This run uses the IHP SG13G2 PDK with a modified .lib file. The gates' delay, capacitance and power values were changed, so the results differ from those of the original IHP SG13G2. The other PDK files (.lef, .gds, wire RC) are unchanged.

File: config.mk
export PLATFORM = ihp-sg13g2
export DESIGN_NAME = div_hilo_ctrl
export DESIGN_NICKNAME = d
export VERILOG_FILES = /design/src/rtl/div_pkg.sv /design/src/rtl/reg32.sv /design/src/rtl/div_hilo_ctrl.sv
export SDC_FILE = /design/constraint.sdc
export NUM_CORES = 1
export LEC_CHECK = 0
export ABC_AREA = 1
export BUFFER_PORTS_ARGS = -buffer_cell sg13g2_buf_2
export CORE_UTILIZATION = 49
export CTS_CLUSTER_DIAMETER = 40
export CTS_CLUSTER_SIZE = 6
export DETAILED_ROUTE_END_ITERATION = 7
export GPL_ROUTABILITY_DRIVEN = 0
export GPL_TIMING_DRIVEN = 1
export LIB_FILES = /design/modified/sg13g2_stdcell_typ_1p20V_25C.lib
export PLACE_DENSITY = 0.76
export SLEW_MARGIN = 30
export SYNTH_ARGS = -nofsm -noshare
export SYNTH_HDL_FRONTEND = slang
export SYNTH_HIERARCHICAL = 1
export SYNTH_SLANG_ARGS = --single-unit
File: constraint.sdc
create_clock -name clk -period 2.45 [get_ports clk]
set_input_delay 0.49 -clock clk [delete_from_list [all_inputs] [get_ports clk]]
set_output_delay 0.49 -clock clk [all_outputs]
set_load 0.01 [all_outputs]
File: src/rtl/div_pkg.sv
// div_pkg: shared state encoding and constants for the divider HI/LO sequencer
package div_pkg;
    typedef enum logic [1:0] {
        IDLE   = 2'd0,
        SETTLE = 2'd1,
        DONE   = 2'd2
    } state_t;

    localparam logic [31:0] DZ_QUOTIENT = 32'hFFFF_FFFF;
    localparam int          CW          = 4;
endpackage

File: src/rtl/reg32.sv
// reg32: 32-bit register with load enable and asynchronous active-low clear
//   clk  - rising-edge clock
//   clr  - async clear, active low
//   en   - load d on the next edge
//   d/q  - data in / registered data out
module reg32 (
    input  logic        clk,
    input  logic        clr,
    input  logic        en,
    input  logic [31:0] d,
    output logic [31:0] q
);
    always_ff @(posedge clk or negedge clr)
        if (!clr) q <= '0;
        else if (en) q <= d;
endmodule

File: src/rtl/div_hilo_ctrl.sv
// div_hilo_ctrl: sequences the combinational divider and owns HI/LO/dz
//   clk, clr            - clock, async active-low reset
//   start, a_in, b_in   - divide request and operands
//   div_a, div_b        - registered operands to the divider
//   div_c               - divider result {ignored, remainder, quotient}
//   busy, done, dz      - SETTLE state, one-cycle completion pulse, sticky div-by-zero
//   dz_clr              - clears dz (a same-edge set wins)
//   bus_in, hi_ld/lo_ld - direct HI/LO loads, honoured outside SETTLE
//   hi_rd/lo_rd,bus_out - read port, HI has priority
module div_hilo_ctrl
    import div_pkg::*;
#(
    parameter int SETTLE_CYCLES = 4
) (
    input  logic        clk,
    input  logic        clr,
    input  logic        start,
    input  logic [31:0] a_in,
    input  logic [31:0] b_in,
    output logic [31:0] div_a,
    output logic [31:0] div_b,
    input  logic [64:0] div_c,
    output logic        busy,
    output logic        done,
    output logic        dz,
    input  logic        dz_clr,
    input  logic [31:0] bus_in,
    input  logic        hi_ld,
    input  logic        lo_ld,
    input  logic        hi_rd,
    input  logic        lo_rd,
    output logic [31:0] bus_out
);
    state_t          state, state_n;
    logic [CW-1:0]   cnt, cnt_n;
    logic            dz_n;
    logic            accept, go, zero, cap, hi_en, lo_en;
    logic [31:0]     hi, lo, hi_d, lo_d;
    logic            unused_c;

    assign unused_c = div_c[64];

    // A start is only taken outside SETTLE; a zero divisor skips the divider entirely.
    assign accept = start && state != SETTLE;
    assign go     = accept && b_in != '0;
    assign zero   = accept && b_in == '0;
    assign cap    = state == SETTLE && cnt == '0;

    // Captures take precedence over bus loads; loads are blocked while settling.
    assign hi_en = cap || zero || (hi_ld && state != SETTLE);
    assign lo_en = cap || zero || (lo_ld && state != SETTLE);
    assign hi_d  = cap ? div_c[63:32] : zero ? a_in : bus_in;
    assign lo_d  = cap ? div_c[31:0] : zero ? DZ_QUOTIENT : bus_in;

    always_ff @(posedge clk or negedge clr)
        if (!clr) begin
            state <= IDLE;
            cnt   <= '0;
            dz    <= 1'b0;
        end else begin
            state <= state_n;
            cnt   <= cnt_n;
            dz    <= dz_n;
        end

    always_comb begin
        state_n = state == SETTLE ? (cap ? DONE : SETTLE) : go ? SETTLE : zero ? DONE : IDLE;
        cnt_n   = go ? CW'(SETTLE_CYCLES - 1) : (state == SETTLE && cnt != '0) ? cnt - 1'b1 : cnt;
        dz_n    = zero ? 1'b1 : dz_clr ? 1'b0 : dz;
    end

    assign busy    = state == SETTLE;
    assign done    = state == DONE;
    assign bus_out = hi_rd ? hi : lo_rd ? lo : '0;

    reg32 u_hi (.clk(clk), .clr(clr), .en(hi_en), .d(hi_d), .q(hi));
    reg32 u_lo (.clk(clk), .clr(clr), .en(lo_en), .d(lo_d), .q(lo));
    reg32 u_a  (.clk(clk), .clr(clr), .en(go),    .d(a_in), .q(div_a));
    reg32 u_b  (.clk(clk), .clr(clr), .en(go),    .d(b_in), .q(div_b));
endmodule
File: ihp-sg13g2_excerpts/config.mk
# Excerpt of ihp-sg13g2/config.mk
# The design's config.mk overrides what is set with ?=.
export DONT_USE_CELLS += \
sg13g2_lgcp_1 \
sg13g2_sighold \
sg13g2_slgcp_1 \
sg13g2_dfrbp_2
export IO_PLACER_V ?= Metal2
export IO_PLACER_H ?= Metal3
export MIN_ROUTING_LAYER    ?= Metal2
export MAX_ROUTING_LAYER    ?= Metal5
File: ihp-sg13g2_excerpts/tech.lef
# Excerpt of ihp-sg13g2/lef/sg13g2_tech.lef
LAYER Metal1
  TYPE ROUTING ;
  DIRECTION HORIZONTAL ;
  PITCH 0.42 ;
  WIDTH 0.16 ;
END Metal1
LAYER Metal2
  TYPE ROUTING ;
  DIRECTION VERTICAL ;
  PITCH 0.48 ;
  WIDTH 0.20 ;
END Metal2
LAYER Metal3
  TYPE ROUTING ;
  DIRECTION HORIZONTAL ;
  PITCH 0.42 ;
  WIDTH 0.20 ;
END Metal3
LAYER Metal4
  TYPE ROUTING ;
  DIRECTION VERTICAL ;
  PITCH 0.48 ;
  WIDTH 0.20 ;
END Metal4
LAYER Metal5
  TYPE ROUTING ;
  DIRECTION HORIZONTAL ;
  PITCH 0.42 ;
  WIDTH 0.20 ;
END Metal5
# Excerpt of ihp-sg13g2/lef/sg13g2_stdcell.lef
SITE CoreSite
  CLASS CORE ;
  SIZE 0.48 BY 3.78 ;
END CoreSite
File: ihp-sg13g2_excerpts/setRC.tcl
# Excerpt of ihp-sg13g2/setRC.tcl
# Resistance in kohm and capacitance in pF, per um of wire. Final timing uses extracted values instead.
set_layer_rc -layer Metal2 -resistance 2.53519E-03 -capacitance 1.69121E-04
set_layer_rc -layer Metal3 -resistance 1.54329E-03 -capacitance 1.82832E-04
set_layer_rc -layer Metal4 -resistance 6.31424E-04 -capacitance 1.66454E-04
set_layer_rc -layer Metal5 -resistance 6.84051E-04 -capacitance 8.57431E-05
set_wire_rc -signal -resistance 2.07259E-03 -capacitance 1.73072E-04
set_wire_rc -clock -resistance 2.48603E-03 -capacitance 1.44812E-04
File: ihp-sg13g2_excerpts/modified/cells.lib
/* modified .lib: these are not the original PDK's values */
/* Excerpt of the modified library that the flow read. It holds, for a selection of cell families,
   the type with the most instances after synthesis of run 1. It also covers part of the worst setup
   path after layout of run 1. Delay tables are given for some arcs of that path, cut to the rows
   and columns near its slews and loads. Further tables are examples, with their first few index
   points only. Other cells, attributes and tables are omitted. */
/* /design/modified/sg13g2_stdcell_typ_1p20V_25C.lib (modified) */
library (sg13g2_stdcell_typ_1p20V_25C) {
  delay_model : table_lookup;
  capacitive_load_unit (1,pf);
  leakage_power_unit : "1pW";
  time_unit : "1ns";
  voltage_unit : "1V";
  input_threshold_pct_fall : 50;
  input_threshold_pct_rise : 50;
  nom_voltage : 1.2;
  output_threshold_pct_fall : 50;
  output_threshold_pct_rise : 50;
  slew_lower_threshold_pct_fall : 20;
  slew_lower_threshold_pct_rise : 20;
  slew_upper_threshold_pct_fall : 80;
  slew_upper_threshold_pct_rise : 80;
  power_lut_template (POWER_7x7ds1) {
    variable_1 : input_transition_time;
    variable_2 : total_output_net_capacitance;
  }
  lu_table_template (TIMING_DELAY_7x7ds1) {
    variable_1 : input_net_transition;
    variable_2 : total_output_net_capacitance;
  }
  power_lut_template (passive_POWER_7x1ds1) {
    variable_1 : input_transition_time;
  }
  cell (sg13g2_a21oi_2) {
    area : 14.5152;
    cell_leakage_power : 309.077;
    pin (Y) {
      direction : "output";
      function : "!((A1*A2)+B1)";
      timing () {
        related_pin : "A1";
        timing_sense : negative_unate;
        timing_type : combinational;
        cell_rise (TIMING_DELAY_7x7ds1) {
          index_1 ("0.0186, 0.0966");
          index_2 ("0.001, 0.0468");
          values ( \
            "0.051227, 0.214224", \
            "0.0807575, 0.253072" \
          );
        }
      }
    }
    pin (A1) {
      direction : "input";
      capacitance : 0.00709191;
    }
    pin (A2) {
      direction : "input";
      capacitance : 0.00741794;
    }
    pin (B1) {
      direction : "input";
      capacitance : 0.00688093;
    }
  }
  cell (sg13g2_buf_16) {
    area : 45.36;
    cell_leakage_power : 2562.97;
    pin (X) {
      direction : "output";
      function : "A";
      internal_power () {
        related_pin : "A";
        rise_power (POWER_7x7ds1) {
          index_1 ("0.0186, 0.0966");
          index_2 ("0.001, 0.3744");
          values ( \
            "0.0944893, 0.105151", \
            "0.0930035, 0.100404" \
          );
        }
      }
    }
    pin (A) {
      direction : "input";
      capacitance : 0.0194369;
    }
  }
  cell (sg13g2_buf_2) {
    area : 9.072;
    pin (X) {
      direction : "output";
      function : "A";
      timing () {
        related_pin : "A";
        timing_sense : positive_unate;
        timing_type : combinational;
        cell_rise (TIMING_DELAY_7x7ds1) {
          index_1 ("0.0966, 0.174");
          index_2 ("0.001, 0.0468, 0.078");
          values ( \
            "0.120626, 0.212493, 0.268888", \
            "0.151876, 0.245653, 0.302135" \
          );
        }
        cell_fall (TIMING_DELAY_7x7ds1) {
          index_1 ("0.0186, 0.0966");
          index_2 ("0.001, 0.0468");
          values ( \
            "0.0787515, 0.158113", \
            "0.125554, 0.206592" \
          );
        }
      }
    }
    pin (A) {
      direction : "input";
      capacitance : 0.00298596;
    }
  }
  cell (sg13g2_dfrbpq_1) {
    area : 48.9888;
    cell_leakage_power : 474.78;
    pin (Q) {
      direction : "output";
      function : "IQ";
      timing () {
        related_pin : "CLK";
        timing_sense : non_unate;
        timing_type : rising_edge;
        cell_rise (TIMING_DELAY_7x7ds1) {
          index_1 ("0.0186, 0.0966");
          index_2 ("0.001, 0.0234");
          values ( \
            "0.148496, 0.210478", \
            "0.184189, 0.246717" \
          );
        }
      }
    }
    pin (CLK) {
      direction : "input";
      capacitance : 0.00332362;
      internal_power () {
        rise_power (passive_POWER_7x1ds1) {
          index_1 ("0.0186, 0.0966, 0.174");
          values ( \
            "0.0157969, 0.0152445, 0.0152823" \
          );
        }
      }
    }
    pin (D) {
      direction : "input";
      capacitance : 0.00170354;
    }
    pin (RESET_B) {
      direction : "input";
      capacitance : 0.00610399;
    }
    ff (IQ,IQN) {
      clear : "RESET_B'";
      clocked_on : "CLK";
      next_state : "D";
    }
  }
  cell (sg13g2_inv_1) {
    area : 5.4432;
    cell_leakage_power : 79.384;
    pin (Y) {
      direction : "output";
      function : "!(A)";
      timing () {
        related_pin : "A";
        timing_sense : negative_unate;
        timing_type : combinational;
        cell_rise (TIMING_DELAY_7x7ds1) {
          index_1 ("0.0186, 0.0966, 0.174");
          index_2 ("0.001, 0.0234");
          values ( \
            "0.0271454, 0.112064", \
            "0.0525801, 0.16814", \
            "0.0652863, 0.21256" \
          );
        }
      }
    }
    pin (A) {
      direction : "input";
      capacitance : 0.00338359;
    }
  }
  cell (sg13g2_mux2_1) {
    area : 18.144;
    cell_leakage_power : 315.314;
    pin (X) {
      direction : "output";
      function : "(!S*A0)+(S*A1)";
      timing () {
        related_pin : "A0";
        timing_sense : positive_unate;
        timing_type : combinational;
        cell_rise (TIMING_DELAY_7x7ds1) {
          index_1 ("0.0186, 0.0966");
          index_2 ("0.001, 0.0234");
          values ( \
            "0.0707639, 0.134018", \
            "0.102573, 0.166126" \
          );
        }
      }
      internal_power () {
        related_pin : "S";
        rise_power (POWER_7x7ds1) {
          index_1 ("0.0186, 0.0966");
          index_2 ("0.001, 0.0234, 0.039");
          values ( \
            "0.0124352, 0.0129566, 0.0129943", \
            "0.01231, 0.012805, 0.012885" \
          );
        }
      }
    }
    pin (A0) {
      direction : "input";
      capacitance : 0.0035591;
    }
    pin (A1) {
      direction : "input";
      capacitance : 0.0036923;
    }
    pin (S) {
      direction : "input";
      capacitance : 0.0064644;
    }
  }
  cell (sg13g2_nand2_1) {
    area : 7.2576;
    cell_leakage_power : 121.056;
    pin (Y) {
      direction : "output";
      function : "!(A*B)";
    }
    pin (A) {
      direction : "input";
      capacitance : 0.00392486;
    }
    pin (B) {
      direction : "input";
      capacitance : 0.00405024;
    }
  }
  cell (sg13g2_nand2b_1) {
    area : 9.072;
    pin (Y) {
      direction : "output";
      function : "!(!A_N*B)";
      timing () {
        related_pin : "A_N";
        timing_sense : positive_unate;
        timing_type : combinational;
        cell_fall (TIMING_DELAY_7x7ds1) {
          index_1 ("0.0186, 0.0966, 0.174");
          index_2 ("0.001, 0.0234");
          values ( \
            "0.100867, 0.255484", \
            "0.152722, 0.308294", \
            "0.184892, 0.340943" \
          );
        }
      }
    }
    pin (A_N) {
      direction : "input";
      capacitance : 0.00304936;
    }
    pin (B) {
      direction : "input";
      capacitance : 0.0041145;
    }
  }
  cell (sg13g2_nor2_2) {
    area : 10.8864;
    cell_leakage_power : 268.695;
    pin (Y) {
      direction : "output";
      function : "!(A+B)";
      timing () {
        related_pin : "A";
        timing_sense : negative_unate;
        timing_type : combinational;
        cell_rise (TIMING_DELAY_7x7ds1) {
          index_1 ("0.0186, 0.0966, 0.174");
          index_2 ("0.001, 0.0234, 0.039");
          values ( \
            "0.0602737, 0.162491, 0.231887", \
            "0.095974, 0.209454, 0.280068", \
            "0.114123, 0.245917, 0.32065" \
          );
        }
      }
    }
    pin (A) {
      direction : "input";
      capacitance : 0.00690595;
    }
    pin (B) {
      direction : "input";
      capacitance : 0.00666914;
    }
  }
  cell (sg13g2_o21ai_1) {
    area : 9.072;
    cell_leakage_power : 217.821;
    pin (Y) {
      direction : "output";
      function : "!((A1+A2)*B1)";
      timing () {
        related_pin : "A2";
        timing_sense : negative_unate;
        timing_type : combinational;
        cell_rise (TIMING_DELAY_7x7ds1) {
          index_1 ("0.0186, 0.0966");
          index_2 ("0.001, 0.0234");
          values ( \
            "0.0655019, 0.242328", \
            "0.0984451, 0.282231" \
          );
        }
      }
    }
    pin (A1) {
      direction : "input";
      capacitance : 0.00367499;
    }
    pin (A2) {
      direction : "input";
      capacitance : 0.00364125;
    }
    pin (B1) {
      direction : "input";
      capacitance : 0.0034985;
    }
  }
  cell (sg13g2_or2_1) {
    area : 9.072;
    cell_leakage_power : 182.683;
    pin (X) {
      direction : "output";
      function : "(A+B)";
      timing () {
        related_pin : "A";
        timing_sense : positive_unate;
        timing_type : combinational;
        cell_rise (TIMING_DELAY_7x7ds1) {
          index_1 ("0.0186, 0.0966");
          index_2 ("0.001, 0.0234");
          values ( \
            "0.0512937, 0.11133", \
            "0.0851127, 0.145625" \
          );
        }
      }
    }
    pin (A) {
      direction : "input";
      capacitance : 0.00244406;
    }
    pin (B) {
      direction : "input";
      capacitance : 0.00227415;
    }
  }
  cell (sg13g2_xor2_1) {
    area : 14.5152;
    cell_leakage_power : 316.037;
    pin (X) {
      direction : "output";
      function : "(A^B)";
      timing () {
        related_pin : "A";
        timing_sense : non_unate;
        timing_type : combinational;
        cell_rise (TIMING_DELAY_7x7ds1) {
          index_1 ("0.0186, 0.0966, 0.174");
          index_2 ("0.001, 0.0234, 0.039");
          values ( \
            "0.060488, 0.196387, 0.289464", \
            "0.0899598, 0.23048, 0.32386", \
            "0.107996, 0.259179, 0.35334" \
          );
        }
      }
    }
    pin (A) {
      direction : "input";
      capacitance : 0.00637725;
    }
    pin (B) {
      direction : "input";
      capacitance : 0.00570053;
    }
  }
}
The following results are with the modified .lib, not the original.
Word level (Yosys, flattened, before mapping):

Cells that the tools add are included.

* multiplexer cells: 14
* reductions and logical operators: 16
* $add $sub $neg: 1
* equality and inequality tests: 3

Operators with widths (number)
* two-way mux 32 bit: 6
* logical NOT 32 bit: 1
* nonzero test 32 bit: 1
* two-way mux 2 bit: 4
* two-way mux 4 bit: 2
* logical AND 1 bit: 7
* logical NOT 4 bit: 1
* nonzero test 2 bit: 2
* nonzero test 4 bit: 1
* subtractor 4 x 1 -> 4 bit, second input constant: 1
* logical OR 1 bit: 3
* == test 2 x 1 -> 1 bit, second input constant: 1
* == test 2 bit, second input constant: 1
* two-way mux 1 bit: 2
* != test 2 x 1 -> 1 bit, second input constant: 1

* logic and storage cells: 41
* flip-flop bits (word level): 135
* input bits: 169

Logic depth before layout (Yosys ltp):

Gate-level depths: netlist of run 1.

* word-level depth: 6
* depth in mapped cells: 13
* gate-level depth less buffers: 10

Cells and area by module:

Netlist of run 1, hierarchy kept.

By module, submodules not included
* reg32: area each 2333.3 µm², sequential area each 1567.6 µm², times used 4, cells each 68
* div_hilo_ctrl: area each 4405.4 µm², sequential area each 342.9 µm², times used 1, cells each 450

Worst setup path before layout of run 1:

OpenSTA, ideal clock, no wires.

* kind: input-to-reg
* start point: in b_in[2]
* end point: reg u_lo.q[0]
* setup time: 0.115 ns
* stages: 13
* arrival time: 1.915 ns
* setup slack: 0.420 ns
* required time: 2.335 ns
* cells stage by stage: or2_1 or2_1 or2_1 or2_1 or3_1 buf_4 buf_8 inv_1 nor2_1 o21ai_1 buf_16 buf_16 mux2_1

* cells in the longest elaborated chain, start to end: 4

RTL lines
* from (decl): line div_hilo_ctrl.sv:19 `input logic [31:0] b_in,`
* logical NOT 32 bit: line div_hilo_ctrl.sv:46 `assign zero = accept && b_in == '0;`
* logical AND 1 bit: line div_hilo_ctrl.sv:46
* logical OR 1 bit (2 in series): line div_hilo_ctrl.sv:51 `assign lo_en = cap || zero || (lo_ld && state != SETTLE);`
* named net lo_en: line div_hilo_ctrl.sv:37 `logic accept, go, zero, cap, hi_en, lo_en;`
* to (signal assigned): line reg32.sv:14 `if (!clr) q <= '0;`
* to (signal assigned): line reg32.sv:15 `else if (en) q <= d;`
* to (decl): line reg32.sv:11 `output logic [31:0] q`

The timed path passes the listed nets, and every way through them passes these cells.
A chain may end at the register's enable or synchronous reset.

Worst setup path in the final report of run 1:

* start point: in hi_rd
* end point: out bus_out[24]

* cells in the longest elaborated chain, start to end: 1

RTL lines
* from (decl): line div_hilo_ctrl.sv:30 `input logic hi_rd,`
* two-way mux 32 bit: line div_hilo_ctrl.sv:74 `assign bus_out = hi_rd ? hi : lo_rd ? lo : '0;`
* to (decl): line div_hilo_ctrl.sv:32 `output logic [31:0] bus_out`

Every way passes these cells.

The excerpt's cells in the synthesized netlist of run 1:

Cells by type
* dfrbpq_1: number 135, total area 6613.5 µm²
* mux2_1: number 120, total area 2177.3 µm²
* inv_1: number 103, total area 560.6 µm²
* nand2_1: number 67, total area 486.3 µm²
* or2_1: number 63, total area 571.5 µm²
* a21oi_2: number 39, total area 566.1 µm²
* o21ai_1: number 37, total area 335.7 µm²
* buf_16: number 17, total area 771.1 µm²
* nor2_2: number 3, total area 32.7 µm²
* nand2b_1: number 2, total area 18.1 µm²
* xor2_1: number 1, total area 14.5 µm²
* other types (15): number 135, total area 1591.2 µm²
* all cells: number 722, total area 13738.6 µm²

Worst setup path after layout of run 1, arc by arc:

Extracted parasitics: loads include the wires, and delays are computed at the effective capacitance, not at the whole load.

* kind: input-to-output
* input arrival: 0.4900 ns

Arcs
* buf_2: timing arc A->X, edge in and out fall->fall, wire delay to the input 0.0000 ns, slew at the input 0.0001 ns, load capacitance 0.0404 pF, cell delay 0.1346 ns, output arrival 0.6247 ns
* nand2b_1: timing arc A_N->Y, edge in and out fall->fall, wire delay to the input 0.0005 ns, slew at the input 0.0950 ns, load capacitance 0.0166 pF, cell delay 0.2596 ns, output arrival 0.8848 ns
* buf_1: timing arc A->X, edge in and out fall->fall, wire delay to the input 0.0002 ns, slew at the input 0.1709 ns, load capacitance 0.0423 pF, cell delay 0.2639 ns, output arrival 1.1488 ns
* buf_1: timing arc A->X, edge in and out fall->fall, wire delay to the input 0.0012 ns, slew at the input 0.1764 ns, load capacitance 0.0163 pF, cell delay 0.1876 ns, output arrival 1.3376 ns
* o21ai_1: timing arc A2->Y, edge in and out fall->rise, wire delay to the input 0.0000 ns, slew at the input 0.0796 ns, load capacitance 0.0079 pF, cell delay 0.1472 ns, output arrival 1.4849 ns
* buf_2: timing arc A->X, edge in and out rise->rise, wire delay to the input 0.0001 ns, slew at the input 0.1295 ns, load capacitance 0.0161 pF, cell delay 0.1642 ns, output arrival 1.6492 ns

* arrival time: 1.6495 ns
* required time: 1.9600 ns
* setup slack: 0.3105 ns

The following results are with the modified .lib, not the original.
==> reports/qor.yml, run 1 <==
logic_synthesis:
  syn_area_per_cell_sq_um: 19.0
  muxShareOfSynthArea_pct: 17.0
  synth_compound_area_share_pct: 11.2
  ys_seq_area_share_pct: 48.1
  synth_warnings: 7
  ys_ff_latch: 135
  syn_area_sq_um: 13700
  synth_cells: 722
  synth_comb_area_leader: "multiplexers"
  synthesis.nets: 891
  synthXorXnorAreaFrac_pct: 0.106
  yosys.area_share.simple_pct: 8.81
  synth_cell_types: 26
floorplanning:
  core_sq_um: 27200
  num_rows: 43
  die_h_um: 202
  n_tap_cell: 0
  die_area_sq_um: 41000
  die_x_um: 202
  pin_count: 268
  start_util_pct: 50.6
worst_setup_path:
  crit_required_ns: 1.96
  start_kind: "input port"
  regToRegSetupSlack_ns: 0.50
  rr_startpoint: "state[1]$_DFF_PN0_"
  cp-startpoint: "hi_rd"
  r2r-end: "u_lo/q[14]$_DFFE_PN0P_"
  path_class: "input port to output pin"
  worstPathArrival_ns: 1.65
  rr_worst_depth: 11
  cp-end-kind: "output pin"
  path_max_fanout: 7
detailed_routing:
  drcViolationCount: 0
  drtPass1Iterations: 4
  drt_iter0_drc: 232
  wire_per_inst_um: 26.9
  wirelength_mm: 29.4
  vias: 5779
  postRouteAntennaNets: 0
  viasPerCell: 5.29
grt:
  use_metal3_pct: 15.7
  grt_pass1_wl_mm: 44.7
  grt.overflow.total: 0
  grt_pass1_vias: 6443
  track_usage_pct: 9.59
  metal4_usage_pct: 0.0647
  antenna_found_initial: 0
  grt_max_degree: 17
  gr-usage-metal2_pct: 23.3
  grt_busiest_layer: "Metal2"
clock_tree:
  numCtsBuffers: 49
  cts_tree: "built"
  ctsLongestPathBuffers: 3
  cts.sinks: 135
  clk_pin_slew_worst_paths_ns: 0.03
  htreeDepth: 5
  root_buffer: "buf_8"
  cts_setup_buffers: 0
  hold_buffers: 0
  cts_resized: 0
  clock_latency_ns: 0.53
sta:
  period_share_pct: 87.3
  slew_headroom_pct: 84.6
  drv_fanout: 1
  setup_tns_ns: 0
  rsz0062_at_grt: "false"
  tightestPinTransition_ns: 0.386
  setup_viol: 0
  finalHoldViolCount: 0
  setup_slack_ns: 0.310
  drv_slew: 0
  layout_min_cycle_time_ns: 2.14
  fin_skew_ns: 0.00933
  fmax_mhz: 467
placement:
  io_buffers: 266
  pre_cts_ws_ns: 0.211
  dpl-instance-area_sq_um: 15700
  hpwl_mm: 23.6
hold_path:
  holdPathStages: 2
  hold_start: "dz_clr"
  min_to: "dz$_DFFE_PN0P_"
  hold_class: "input port to flip-flop"
flow_run:
  cap_violations: 0
power:
  power.density_nw_per_um2: 808
  peakVddDrop_uv: 14400
  power.leakage_nw: 906
final_layout:
  drive_gt1_share_pct: 39.4
  layout-area-overhead-vs-synth_pct: 25.7
  final_area_sq_um: 17300
  diodes: 0
  final_nets: 1256
  fill_cells: 1396
status:
  violations: "fanout limit"
  outcome: "complete, but fails checks"
[how the worst max path moves through the flow]
stage | end | cells past startpoint
6_report | bus_out[24] | 6
5_1_grt | bus_out[30] | 6
4_1_cts | bus_out[30] | 6
3_5_place_dp | u_hi/q[11]$_DFFE_PN0P_ | 12
3_3_place_gp | u_hi/q[27]$_DFFE_PN0P_ | 13
2_1_floorplan | u_lo/q[0]$_DFFE_PN0P_ | 13
[layout make-up]
class	count	area (sq um)	area share (%)
clock inverter	7	38.1	0.221
clock buffer	49	1500	8.71
multi-input combinational	407	5100	29.5
timing repair buffer	356	3190	18.5
inverter	138	826	4.78
sequential	135	6610	38.3
[flip-flops by register name (all words and copies together) (netlist names)]
signal  flops
u_hi/q     32
cnt         4
u_a/q      32
dz          1
state       2
u_b/q      32
u_lo/q     32
[cells in the mapped netlist]
| cell | instances | area [sq um] |
|---|---|---|
| buf_1 | 8 | 58.1 |
| a21oi_2 | 39 | 566 |
| inv_4 | 3 | 32.7 |
| buf_16 | 17 | 771 |
| nand2b_1 | 2 | 18.1 |
| nand3_1 | 1 | 9.07 |
| nor2b_1 | 1 | 9.07 |
| inv_2 | 32 | 232 |
| or2_1 | 63 | 572 |
| dfrbpq_1 | 135 | 6610 |
| a21oi_1 | 25 | 227 |
| a21o_1 | 32 | 406 |
| buf_8 | 14 | 330 |
| nor3_1 | 1 | 9.07 |
| nor2_2 | 3 | 32.7 |
| nand3b_1 | 1 | 12.7 |
| xor2_1 | 1 | 14.5 |
| nor2_1 | 2 | 14.5 |
| mux2_1 | 120 | 2180 |
| nand2_2 | 2 | 21.8 |
| nand2_1 | 67 | 486 |
| or3_1 | 2 | 25.4 |
| inv_1 | 103 | 561 |
| buf_4 | 3 | 43.5 |
| mux2_2 | 8 | 160 |
| o21ai_1 | 37 | 336 |
[critical path, cell delays in order]
cell	delay [ns]
buf_2	0.13
nand2b_1	0.26
buf_1	0.26
buf_1	0.19
o21ai_1	0.15
buf_2	0.16
[cell families after synthesis]
family / after synthesis
flip-flops: 135
AND/OR/NAND/NOR: 145
multiplexers: 128
AO/OA/AOI/OAI: 133
buffers and inverters: 180
XOR/XNOR: 1
[routing by layer]
layer	vias up	share of wire [%]	routed length, um
Metal1	3156	-	-
Metal2	2577	54	15800
Metal3	44	45	13300
Metal4	2	0.80	234
Metal5	-	0.071	21
[power breakdown]
group / switching, mW / total (mW) / internal (mW)
Sequential: 0.406 / 6.84 / 6.43
Combinational: 1.40 / 3.68 / 2.28
Clock: 0.910 / 3.44 / 2.53
Total: 2.72 / 14.0 / 11.2
[placed cells by master, fill, tap and decap left out, types with 6 or more instances in the layout]
cell / Yosys / routed
a21o_1: 32 / 32
buf_4: 3 / 6
buf_1: 8 / 62
mux2_1: 120 / 120
inv_2: 32 / 32
o21ai_1: 37 / 37
a21oi_2: 39 / 39
a21oi_1: 25 / 25
nand2_1: 67 / 67
buf_8: 14 / 36
buf_2: 0 / 285
buf_16: 17 / 16
dfrbpq_1: 135 / 135
mux2_2: 8 / 8
or2_1: 63 / 63
inv_1: 103 / 110
[through the flow]
step / hold WS, ns / util, % / power [mW] / cells
finish: 0.129 / 63.6 / 14.0 / 1092
global route: 0.0876 / 63.6 / 14.4 / 1092
CTS: 0.102 / 63.6 / 14.0 / 1092
detailed placement: 0.294 / 57.9 / 10.6 / 1036
global placement: 0.292 / 57.9 / 10.5 / 1036
floorplan: 0.284 / - / 9.85 / 722
Power figures use the tool's default switching activity.
==> inputs of run 2 (changes only) <==
- PLACE_DENSITY: 0.76 -> 0.87
The following results are with the modified .lib, not the original.
==> run 2 against run 1 <==
Net effect: largest cell class unchanged; via count grew 4.2%; total power rose by 0.39%; the flow still finishes with violations (fanout limit); critical path type unchanged; clock skew is 0.0078 ns higher; non-clock buffer count grew 2.
==> reports/qor.yml, run 2 (synthesized netlist as in run 1, its figures left out) <==
status:
  outcome: "complete, but fails checks"
  violations: "fanout limit"
worst_setup_path:
  worstPathArrival_ns: 1.77
  crit_required_ns: 1.96
  cp_top_family: "buffers and inverters"
  cp-end-kind: "output pin"
  worstPathCellList: "buf_2 > buf_1 > buf_1 > nand2_1 > o21ai_1 > buf_2"
  path_max_fanout: 8
  max_stage_delay_ns: 0.38
  start_kind: "input port"
  path_class: "input port to output pin"
  slowest_stage: "buf_1"
  critical_path_buf_inv_count: 4
sta:
  finalHoldViolCount: 0
  tightestPinTransition_ns: 0.382
  drv_slew: 0
  setup_tns_ns: 0
  layout_min_cycle_time_ns: 2.26
  fmax_mhz: 442
  setup_viol: 0
  hold_slack_ns: 0.130
  setup_slack_ns: 0.190
  slew_headroom_pct: 84.8
  rsz0062_at_grt: "false"
  period_share_pct: 92.2
  fin_skew_ns: 0.0171
  drv_fanout: 1
flow_run:
  cap_violations: 0
detailed_routing:
  viasPerCell: 5.50
  drtPass1Iterations: 4
  drcViolationCount: 0
  wirelength_mm: 32.0
  wire_per_inst_um: 29.3
  vias: 6022
  postRouteAntennaNets: 0
  drt_iter0_drc: 273
final_layout:
  seqCellArea_sq_um: 6610
  final_nets: 1258
  layout_common_cells: "285 x buf_2, 135 x dfrbpq_1, 120 x mux2_1"
  diodes: 0
  fin_cells: 1094
  drive_gt1_share_pct: 39.0
  layout-area-overhead-vs-synth_pct: 25.6
  fill_cells: 1299
  final_common_cell: "buf_2"
  multi_input_area_sq_um: 5100
clock_tree:
  hold_buffers: 0
  clock_latency_ns: 0.53
  numCtsBuffers: 49
  ctsLongestPathBuffers: 3
  root_buffer: "buf_8"
  cts_setup_buffers: 0
  clk_pin_slew_worst_paths_ns: 0.03
  cts_resized: 0
  cts.sinks: 135
  htreeDepth: 5
  cts_tree: "built"
placement:
  dp.cells: 1038
  io_buffers: 266
  hpwl_mm: 25.4
  pre_cts_ws_ns: 0.150
grt:
  track_usage_pct: 10.4
  grt_max_degree: 17
  grt_pass1_vias: 6433
  antenna_found_initial: 0
  grt.overflow.total: 0
  grt_pass1_wl_mm: 47.9
floorplanning:
  die_x_um: 202
  num_rows: 43
  die_area_sq_um: 41000
  pin_count: 268
  n_tap_cell: 0
  core_sq_um: 27200
  start_util_pct: 50.6
  die_h_um: 202
power:
  p_total_mw: 14.0
  peakVddDrop_uv: 10800
  power.density_nw_per_um2: 812
  power.leakage_nw: 927
hold_path:
  hold_class: "input port to flip-flop"
[run 2: cell count changes in the layout (fill, tap and decap cells not counted), sizes merged]
cell / delta
buf: +2
[run 2: path summary, 6_finish.rpt]
check | from | to | slack, ns | cells past startpoint
worst max-delay path | hi_rd | bus_out[14] | 0.19 | 6
worst min-delay path | dz_clr | dz$_DFFE_PN0P_ | 0.13 | 2
worst max register to register | state[0]$_DFF_PN0_ | u_hi/q[3]$_DFFE_PN0P_ | 0.41 | 11
worst min register to register | u_b/q[27]$_DFFE_PN0P_ | u_b/q[27]$_DFFE_PN0P_ | 0.30 | 1
max in group asynchronous | clr | u_hi/q[7]$_DFFE_PN0P_ | 1.37 | 3
min in group asynchronous | clr | u_hi/q[21]$_DFFE_PN0P_ | 0.49 | 2
[run 2: worst register-to-register path: cells and delay by family, from the launching register on]
kind / cells / stage delay, ns
buffers and inverters: 5 / 0.85
AO/OA/AOI/OAI: 1 / 0.06
flip-flops: 1 / 0.20
AND/OR/NAND/NOR: 4 / 0.73
multiplexers: 1 / 0.09
[run 2: cell type report]
type	count	share of cell area, %
repair buffers	358	18.4
multi-input cells	407	29.5
flip-flops and latches	135	38.3
clock buffers	49	8.72
inverters	138	4.78
clock inverters	7	0.221
[run 2: power by group]
part	internal (mW)	switching, mW
sequential	6.44	0.430
clock	2.53	0.905
combinational	2.26	1.46
[run 2: metal layers]
layer	vias to the layer above	wire length, um	global-route usage [%]
Metal1	3164	-	-
Metal2	2736	16600	25.4
Metal3	120	14700	16.9
Metal4	2	700	0
Metal5	-	1	0
[run 2: per-stage QoR]
step / area, sq um / util (%)
floorplan: 13700 / -
global placement: 15700 / 57.9
detailed placement: 15700 / 57.9
CTS: 17300 / 63.6
global route: 17300 / 63.6
finish: 17300 / 63.6
==> inputs of run 3 (changes only) <==
==> constraint.sdc (replaced) <==
create_clock -name clk -period 2.45 [get_ports clk]
set_input_delay 0.1225 -clock clk [delete_from_list [all_inputs] [get_ports clk]]
set_output_delay 0.1225 -clock clk [all_outputs]
set_load 0.01 [all_outputs]
The following results are with the modified .lib, not the original.
==> run 3 against run 2 <==
Net effect: the run still ends with fanout limit unresolved; clock skew is 0.0087 ns higher; die area unchanged; first-iteration DRC count increased by 48%; sequential share of layout area fell by 3.3 points; total power up 2.2%; cell area is 9.5% higher; register-to-register slack worse by 0.26 ns; worst setup slack got worse by 0.054 ns; sequential power is 0.6% higher; non-clock buffer count increased by 102; maximum frequency down 2.3%; utilization increased by 6.1 points.
==> reports/qor.yml, run 3 (synthesized netlist as in run 1, its figures left out) <==
detailed_routing:
  viasPerCell: 6.03
  vias: 7216
  drtPass1Iterations: 4
  drcViolationCount: 0
  drt_iter0_drc: 405
  wire_per_inst_um: 33.8
  wirelength_mm: 40.5
  postRouteAntennaNets: 0
sta:
  slew_headroom_pct: 80.6
  layout_min_cycle_time_ns: 2.31
  drv_slew: 0
  finalHoldViolCount: 0
  fin_skew_ns: 0.0259
  tightestPinTransition_ns: 0.486
  drv_fanout: 1
  fmax_mhz: 432
  setup_viol: 0
  period_share_pct: 94.4
hold_path:
  holdPathStages: 6
  hold_class: "input port to flip-flop"
power:
  power.leakage_nw: 910
  power.density_nw_per_um2: 758
  peakVddDrop_uv: 8290
worst_setup_path:
  worstPathArrival_ns: 2.73
  cp-end-kind: "flip-flop"
  start_kind: "input port"
  crit_required_ns: 2.86
  path_class: "input port to flip-flop"
  path_max_fanout: 8
  rr_worst_depth: 13
grt:
  grt.overflow.total: 0
  track_usage_pct: 12.7
  grt_max_degree: 17
  grt_pass1_vias: 7279
  antenna_found_initial: 0
  grt_pass1_wl_mm: 57.9
clock_tree:
  cts.sinks: 135
  numCtsBuffers: 49
  root_buffer: "buf_8"
  ctsLongestPathBuffers: 3
  cts_tree: "built"
  clock_latency_ns: 0.53
  htreeDepth: 5
  clk_pin_slew_worst_paths_ns: 0.04
final_layout:
  diodes: 0
  final_util_pct: 69.6
  final_common_cell: "buf_2"
  layout_common_cells: "280 x buf_2, 135 x dfrbpq_1, 120 x mux2_1"
  layout-area-overhead-vs-synth_pct: 37.6
  final_area_sq_um: 18900
  drive_gt1_share_pct: 34.9
  final_nets: 1360
status:
  outcome: "complete, but fails checks"
  violations: "fanout limit"
floorplanning:
  core_sq_um: 27200
  die_h_um: 202
  start_util_pct: 50.6
  die_area_sq_um: 41000
  num_rows: 43
  n_tap_cell: 0
  die_x_um: 202
  pin_count: 268
flow_run:
  cap_violations: 0
placement:
  io_buffers: 266
  hpwl_mm: 25.0
  dpl-instance-area_sq_um: 15600
run 3: final timing paths:
kind	start	endpoint	slack [ns]
worst max-delay path	b_in[23]	u_hi/q[1]$_DFFE_PN0P_	0.14
worst min-delay path	div_c[45]	u_hi/q[13]$_DFFE_PN0P_	0.04
worst max register to register	state[1]$_DFF_PN0_	u_hi/q[1]$_DFFE_PN0P_	0.15
worst min register to register	u_b/q[7]$_DFFE_PN0P_	u_b/q[7]$_DFFE_PN0P_	0.30
max in group asynchronous	clr	u_a/q[30]$_DFFE_PN0P_	1.52
min in group asynchronous	clr	u_lo/q[30]$_DFFE_PN0P_	0.13
run 3: layer usage:
| layer | GRT usage, % | vias up | wire (um) | part of all wire [%] |
|---|---|---|---|---|
| Metal1 | - | 3357 | - | - |
| Metal2 | 33.0 | 3510 | 21100 | 52 |
| Metal3 | 18.4 | 349 | 16700 | 41 |
| Metal4 | 1.10 | 0 | 2570 | 6.3 |
| Metal5 | 0 | - | 0 | 0 |
run 3: critical path, cell delays in order:
cell and delay [ns]:
dlygate4sd3_1 0.50, buf_2 0.14, or2_1 0.11, or2_1 0.11
or2_1 0.10, or2_1 0.11, or3_1 0.25, buf_1 0.22
buf_1 0.25, buf_1 0.22, a21oi_1 0.28, a21oi_2 0.15
inv_2 0.06, mux2_1 0.09
run 3: per-stage QoR:
stage               cells  hold slack, ns  setup WS (ns)  TNS, ns  power, mW
global route         1196         0.00964        -0.0458  -0.0458       14.7
finish               1196          0.0421          0.136        0       14.3
detailed placement   1030           0.292          0.288        0       10.5
global placement     1030           0.291          0.325        0       10.4
CTS                  1184         0.00341          0.278        0       14.1
floorplan             722           0.210          0.713        0       9.85
run 3: where the power goes:
part           switching [mW]  internal, mW
combinational            1.60          2.34
clock                   0.949          2.53
sequential              0.471          6.43
run 3: layout make-up:
cell class | count | area, sq um
repair buffers | 460 | 4820
inverters | 138 | 826
multi-input cells | 407 | 5100
fillers | 1071 | 8250
clock buffers | 49 | 1500
flip-flops and latches | 135 | 6610
clock inverters | 7 | 38.1
run 3: timing repair:
item,CTS,global route
gates resized for setup,0,1
hold buffers,98,8
hold endpoints to repair,121,8
setup buffers,0,4
setup endpoints to repair,0,6
